## config.mk

```make
export PLATFORM = ihp-sg13g2
export DESIGN_NAME = cdb_arbiter
export DESIGN_NICKNAME = d
export VERILOG_FILES = /design/src/rtl/cdb_arbiter.sv
export SDC_FILE = /design/constraint.sdc
export NUM_CORES = 1
export LEC_CHECK = 0
export BUFFER_PORTS_ARGS = -buffer_cell sg13g2_buf_4
export CORE_MARGIN = 20
export CORE_UTILIZATION = 59
export CTS_CLUSTER_SIZE = 8
export DETAILED_ROUTE_END_ITERATION = 7
export PLACE_DENSITY = 0.79
export RECOVER_POWER = 25
export SYNTH_ARGS = -nofsm -noshare
export SYNTH_HDL_FRONTEND = slang
export SYNTH_SLANG_ARGS = --single-unit
```

## constraint.sdc

```tcl
create_clock -name clock -period 1.9 [get_ports clock]
set_input_delay 0.38 -clock clock [delete_from_list [all_inputs] [get_ports clock]]
set_output_delay 0.38 -clock clock [all_outputs]
set_load 0.05 [all_outputs]
```

## src/rtl/cdb_arbiter.sv

```systemverilog
// rtl/cdb_arbiter.sv - two-source result FIFOs arbitrated onto a single common data bus
module cdb_arbiter #(
    parameter int DATA_W = 32,
    parameter int ROB_W  = 4,
    parameter int DEPTH  = 4
) (
    input  logic                     clock,
    input  logic                     reset,
    input  logic                     addValid,
    input  logic [ROB_W-1:0]         addRobNum,
    input  logic [DATA_W-1:0]        addData,
    output logic                     addReady,
    input  logic                     lwValid,
    input  logic [ROB_W-1:0]         lwRobNum,
    input  logic [DATA_W-1:0]        lwData,
    output logic                     lwReady,
    input  logic                     flush,
    output logic                     iscast_out,
    output logic [ROB_W-1:0]         robNum_out,
    output logic [DATA_W-1:0]        data_out,
    output logic [$clog2(DEPTH):0]   addCount,
    output logic [$clog2(DEPTH):0]   lwCount
);

    localparam int PW = $clog2(DEPTH);
    localparam int CW = PW + 1;
    localparam int EW = ROB_W + DATA_W;
    localparam logic [CW-1:0] FULL = CW'(DEPTH);

    // Entries are stored as {robNum, data}
    logic [EW-1:0] add_mem [DEPTH];
    logic [EW-1:0] lw_mem  [DEPTH];
    logic [PW-1:0] add_rd, add_wr, lw_rd, lw_wr;

    // 1 = load unit was granted most recently, 0 = adder
    logic last_grant;

    logic push_add, push_lw, pop_add, pop_lw, add_ne, lw_ne;

    // Ready comes from registered occupancy only, so a same-cycle pop never frees a full FIFO
    assign addReady = !reset && (addCount < FULL);
    assign lwReady  = !reset && (lwCount < FULL);

    assign push_add = addValid && addReady && !flush;
    assign push_lw  = lwValid && lwReady && !flush;

    assign add_ne = (addCount != '0);
    assign lw_ne  = (lwCount != '0);

    // Single pop per cycle; on a tie the source not granted last time wins
    assign pop_add = !flush && add_ne && (!lw_ne || last_grant);
    assign pop_lw  = !flush && lw_ne && (!add_ne || !last_grant);

    // Storage writes; contents need no reset because pointers and counts gate every read
    always_ff @(posedge clock) begin
        if (push_add) add_mem[add_wr] <= {addRobNum, addData};
        if (push_lw)  lw_mem[lw_wr]   <= {lwRobNum, lwData};
    end

    // Adder FIFO pointers and occupancy
    always_ff @(posedge clock or posedge reset) begin
        if (reset) begin
            add_rd   <= '0;
            add_wr   <= '0;
            addCount <= '0;
        end else if (flush) begin
            add_rd   <= '0;
            add_wr   <= '0;
            addCount <= '0;
        end else begin
            if (push_add) add_wr <= add_wr + PW'(1);
            if (pop_add)  add_rd <= add_rd + PW'(1);
            if (push_add && !pop_add)      addCount <= addCount + CW'(1);
            else if (pop_add && !push_add) addCount <= addCount - CW'(1);
        end
    end

    // Load FIFO pointers and occupancy
    always_ff @(posedge clock or posedge reset) begin
        if (reset) begin
            lw_rd   <= '0;
            lw_wr   <= '0;
            lwCount <= '0;
        end else if (flush) begin
            lw_rd   <= '0;
            lw_wr   <= '0;
            lwCount <= '0;
        end else begin
            if (push_lw) lw_wr <= lw_wr + PW'(1);
            if (pop_lw)  lw_rd <= lw_rd + PW'(1);
            if (push_lw && !pop_lw)      lwCount <= lwCount + CW'(1);
            else if (pop_lw && !push_lw) lwCount <= lwCount - CW'(1);
        end
    end

    // Round-robin history; reset to load so the adder wins the first tie, flush leaves it alone
    always_ff @(posedge clock or posedge reset) begin
        if (reset) begin
            last_grant <= 1'b1;
        end else if (pop_add) begin
            last_grant <= 1'b0;
        end else if (pop_lw) begin
            last_grant <= 1'b1;
        end
    end

    // Registered broadcast: one-cycle strobe with the popped head, zeros otherwise
    always_ff @(posedge clock or posedge reset) begin
        if (reset) begin
            iscast_out <= 1'b0;
            robNum_out <= '0;
            data_out   <= '0;
        end else if (pop_add) begin
            iscast_out <= 1'b1;
            robNum_out <= add_mem[add_rd][EW-1:DATA_W];
            data_out   <= add_mem[add_rd][DATA_W-1:0];
        end else if (pop_lw) begin
            iscast_out <= 1'b1;
            robNum_out <= lw_mem[lw_rd][EW-1:DATA_W];
            data_out   <= lw_mem[lw_rd][DATA_W-1:0];
        end else begin
            iscast_out <= 1'b0;
            robNum_out <= '0;
            data_out   <= '0;
        end
    end

endmodule

```

### After elaboration in Yosys (flattened, before gate mapping)

Memories as Yosys holds them, arrays and structs flattened.
Cells that the tools add are included.

* register bits: 52
* memory bits (writable): 288
* input port bits: 77
* output and inout bits: 45
* logic and storage cells: 82
* memories: 2

* add/sub/neg operators: 8
* magnitude comparators: 2
* muxes and demuxes: 26
* reductions and logical operators: 34

Memory list
* add_mem: depth 4, bits a word 36, rd ports 1, clocked after Yosys merged registers in 0, wr ports 1, line 31 `logic [EW-1:0] add_mem [DEPTH];`
* lw_mem: depth 4, bits a word 36, rd ports 1, clocked after Yosys merged registers in 0, wr ports 1, line 32 `logic [EW-1:0] lw_mem [DEPTH];`

Operator list (number)
* 32-bit two-way mux: 2
* 3-bit two-way mux: 6
* 2-bit two-way mux: 8
* 1-bit logical AND: 14
* 3-bit nonzero test: 4
* 2-bit nonzero test: 5
* 1-bit logical NOT: 9
* 2-bit by 1-bit adder with 2-bit output (second input constant): 4
* 1-bit two-way mux: 8
* 4-bit two-way mux: 2
* 3-bit by 1-bit adder with 3-bit output (second input constant): 2
* 3-bit < comparator (second input constant): 2
* 3-bit by 1-bit subtractor with 3-bit output (second input constant): 2
* 1-bit logical OR: 2

### Longest topological paths before layout

* depth after elaboration: 9
* gate-level depth with buffers: 8
* depth with buffers taken out: 5

### Worst setup path before layout

Ideal clock, no wire load.

* path type: input to register
* from: input lwValid
* to: memory lw_mem[0][10] in the netlist's numbering
* setup time: 0.122 ns
* arrival: 1.111 ns
* required time: 1.778 ns
* path slack: 0.667 ns
* cell stages on the path: 6
* path buffers: 2
* path through: nor2b_2 -> nand2_2 -> nor4_1 -> buf_4 -> buf_8 -> mux2_1

* word-level cells in the longest chain between the ends: 4

RTL lines
* start, declared: line 13 `input logic lwValid,`
* 1-bit logical AND (2 in a row): line 45 `assign push_lw = lwValid && lwReady && !flush;`
* 1-bit two-way mux: line 57 `if (push_lw) lw_mem[lw_wr] <= {lwRobNum, lwData};`
* 1-bit two-way mux (not written as such): line 57
* end, declared: line 32

Every way passes these cells.

### Worst setup path in the final report

* from: register addCount[2]
* to: memory add_mem[3][11] in the netlist's numbering

* word-level cells in the longest chain between the ends: 6

RTL lines
* start, declared: line 21 `output logic [$clog2(DEPTH):0] addCount,`
* start signal, assigned: line 73 `if (push_add && !pop_add) addCount <= addCount + CW'(1);`
* start signal, assigned: line 74 `else if (pop_add && !push_add) addCount <= addCount - CW'(1);`
* 3-bit < comparator: line 41 `assign addReady = !reset && (addCount < FULL);`
* 1-bit logical AND: line 41
* 1-bit logical AND (2 in a row): line 44 `assign push_add = addValid && addReady && !flush;`
* 1-bit two-way mux: line 56 `if (push_add) add_mem[add_wr] <= {addRobNum, addData};`
* 1-bit two-way mux (not written as such): line 56
* end, declared: line 31

Every way passes these cells.

==> results.cfg <==
[clocking]
clk_latency_ns = 0.32
clockBufferDepth = 3
cts_buffers = 52
clockRootBuffer = buf_8
cts_tree = built
cts.sinks = 340
h-tree-depth = 3
cts_resized = 0
cts_setup_buffers = 0
hold_buffers = 0
clk_transition_reported_paths_ns = 0.03

[synthesis]
ys_ff_latch = 340
synth.distinct_cells = 34
ys_seq_area_share_pct = 60.3
synth.largest_area_cell = dfrbpq_1
avgSynthCellArea_um2 = 29.2
yosys-top-cells-area = dfrbpq_1, mux2_1, mux4_1
syn_inst = 945
syn_area_mm2 = 0.0276
synth_top_area_share_pct = 60.3
yosys_warnings = 1

[global_route]
grt_pass1_wl_um = 70700
track_usage_pct = 9.31
grt_remaining_overflow = 0
antenna_found_initial = 0
grt_pass1_vias = 9598
grt_max_degree = 9

[critical_path]
endpoint_kind = flip-flop
cp-endpoint = add_mem[3][11]$_DFFE_PP_
crit_family = simple AND/OR/NAND/NOR gates
worstReg2RegEnd = add_mem[3][11]$_DFFE_PP_
critPathBufInv = 1
critPathRequiredTime_ns = 2.10
reg2reg_depth = 5
critPathMaxStageDelay_ns = 0.37
cp-startpoint = addCount[2]$_DFFE_PP0P_
crit_path_top_delay_cell = nand3_1
start_kind = flip-flop
reg2reg_from = addCount[2]$_DFFE_PP0P_
reg2reg_slack_ns = 0.31
cp_max_fo = 8
cp.arrival_ns = 1.79
cp_cell_sequence = or2_1, nor3_1, nand3_1, buf_1, mux2_1
worstSetupPathType = reg -> reg
crit_cells = 5

[timing]
fin_skew_ns = 0.00662
fin_crit_ns = 1.59
tns_ns = 0
fin_crit_sh_pct = 83.7
fin_hold_ws_ns = 0.268
rsz0062_at_grt = false
worst_pin_slew_ns = 0.447
drv_fanout = 0
maxSlewHeadroom_pct = 82.2
setup_viol = 0
max_freq_ghz = 0.628
hold_violations = 0
drv_slew = 0

[floorplanning]
die_area_mm2 = 0.0657
start_util_pct = 60.4
die_x_um = 256
top_level_ports = 122
die_h_um = 256
rows = 56
nWellTaps = 0
core_area_mm2 = 0.0457

[routing]
routed_via_density = 5.90
via_count = 8501
wl_metal3_um = 20400
route.detailed.drc = 0
ant_nets = 0
first_iter_violations = 397
drt_pass1_iterations = 4
wl_metal4_um = 316
wl_metal2_um = 25600
wl_per_cell_um = 32.1
drt_wl_total_um = 46400

[pwr]
seq_power_share_pct = 57.7
power_leakage_nw = 1050
p_int_w = 0.0166
p_switching_w = 0.00356
p_comb_share_pct = 12.4
swShare_pct = 17.6
p_clk_share_pct = 29.8
vdd_drop_max_mv = 13.9
p_per_area_mw_per_mm2 = 610

[cells_and_area]
final_common_cell = dfrbpq_1
mostFrequentLayoutCells = dfrbpq_1, mux2_1, tiehi
final_cells = 1442
drive_gt1_share_pct = 11.9
syn2layout_area_growth_pct = 19.9
final_cell_area_mm2 = 0.0331
num-nets-final = 1515
diodes = 0

[placement]
dp_cells = 1384
dpl-instance-area_mm2 = 0.0311
place.gp.congestion = 0.533
portBuffers = 121
post-dp-hpwl_um = 35300

[job]
drv_cap = 0

[hold_path]
hp-class = in -> reg

[status]
status = finished clean
flip-flops by register name (all words and copies together) (netlist names):
signal	flops
add_mem	144
robNum_out	4
addCount	3
add_rd	2
data_out	32
lwCount	3
iscast_out	1
lw_mem	144
lw_wr	2
lw_rd	2
add_wr	2
last_grant	1
worst reg2reg max path: stages, from the launching register on:
cell and delay (ns):
dfrbpq_1 0.22, or2_1 0.19, nor3_1 0.21, nand3_1 0.37, buf_1 0.29, mux2_1 0.19
cell families (layout without fill, tap and decap cells):
| family | count (synthesis) | after routing | share of synthesized area (%) |
|---|---|---|---|
| AND/OR/NAND/NOR | 93 | 93 | 2.91 |
| buffers and inverters | 83 | 293 | 5.13 |
| other | 1 | 288 | 0.0263 |
| AO/OA/AOI/OAI | 60 | 60 | 2.33 |
| XOR/XNOR | 5 | 5 | 0.263 |
| multiplexers | 363 | 363 | 29.0 |
| flip-flops | 340 | 340 | 60.3 |
worst min-delay path by stage:
| stage | cells after the start | slack, ns | to | startpoint |
|---|---|---|---|---|
| 2_1_floorplan | 2 | 0.29 | lw_wr[0]$_DFFE_PP0P_ | lw_wr[0]$_DFFE_PP0P_ |
| 3_3_place_gp | 1 | 0.31 | lw_mem[0][20]$_DFFE_PP_ | lw_mem[0][20]$_DFFE_PP_ |
| 3_5_place_dp | 1 | 0.31 | add_mem[0][34]$_DFFE_PP_ | add_mem[0][34]$_DFFE_PP_ |
| 5_1_grt | 2 | 0.23 | lw_mem[2][11]$_DFFE_PP_ | lwData[11] |
| 4_1_cts | 2 | 0.24 | add_mem[3][8]$_DFFE_PP_ | addData[8] |
| 6_report | 2 | 0.27 | add_mem[0][20]$_DFFE_PP_ | addData[20] |
area by class of cell:
type	count	area (um^2)
multi-input combinational	521	9540
timing repair buffer	226	2380
tie	288	2090
inverter	9	50.8
fill	1799	12600
clock buffer	57	2390
clock inverter	1	10.9
sequential	340	16700
power by group through the flow:
stage                     sequential, W  clock, W  combinational (W)
final                            0.0117   0.00603            0.00251
after global routing             0.0117   0.00629            0.00270
after CTS                        0.0117   0.00607            0.00260
after detailed placement         0.0118         0            0.00258
after global placement           0.0117         0            0.00254
after floorplan                  0.0118         0            0.00180
routing by layer:
layer | GRT usage (%) | share of wire (%) | up-vias
Metal5 | 0 | 0 | -
Metal4 | 0.0465 | 0.68 | 0
Metal3 | 15.0 | 44 | 64
Metal2 | 23.1 | 55 | 3878
Metal1 | - | - | 4559
cell usage after synthesis:
master / count
buf_1: 16
nor4_1: 4
nor2b_2: 1
nor2_1: 50
nor3_2: 3
a21o_1: 3
nor2b_1: 2
inv_2: 2
or3_1: 2
nand3b_1: 1
a21oi_2: 2
xnor2_1: 5
mux4_1: 72
buf_2: 15
inv_1: 7
a22oi_1: 37
and3_1: 3
dfrbpq_1: 340
buf_8: 13
o21ai_1: 8
or2_1: 1
buf_16: 12
nand2_2: 1
tiehi: 1
mux2_1: 291
nand3_1: 7
and2_1: 1
and4_1: 1
buf_4: 18
a21oi_1: 8
nor3_1: 6
nand2b_1: 4
nand2_1: 6
a221oi_1: 2
per-stage QoR:
step | util, % | power [W] | setup slack, ns
floorplan | - | 0.0136 | 0.402
global placement | 68.0 | 0.0143 | 0.173
detailed placement | 68.0 | 0.0143 | 0.162
CTS | 73.2 | 0.0204 | 0.344
global route | 72.4 | 0.0207 | 0.149
finish | 72.4 | 0.0202 | 0.309
Power figures use the tool's default switching activity.
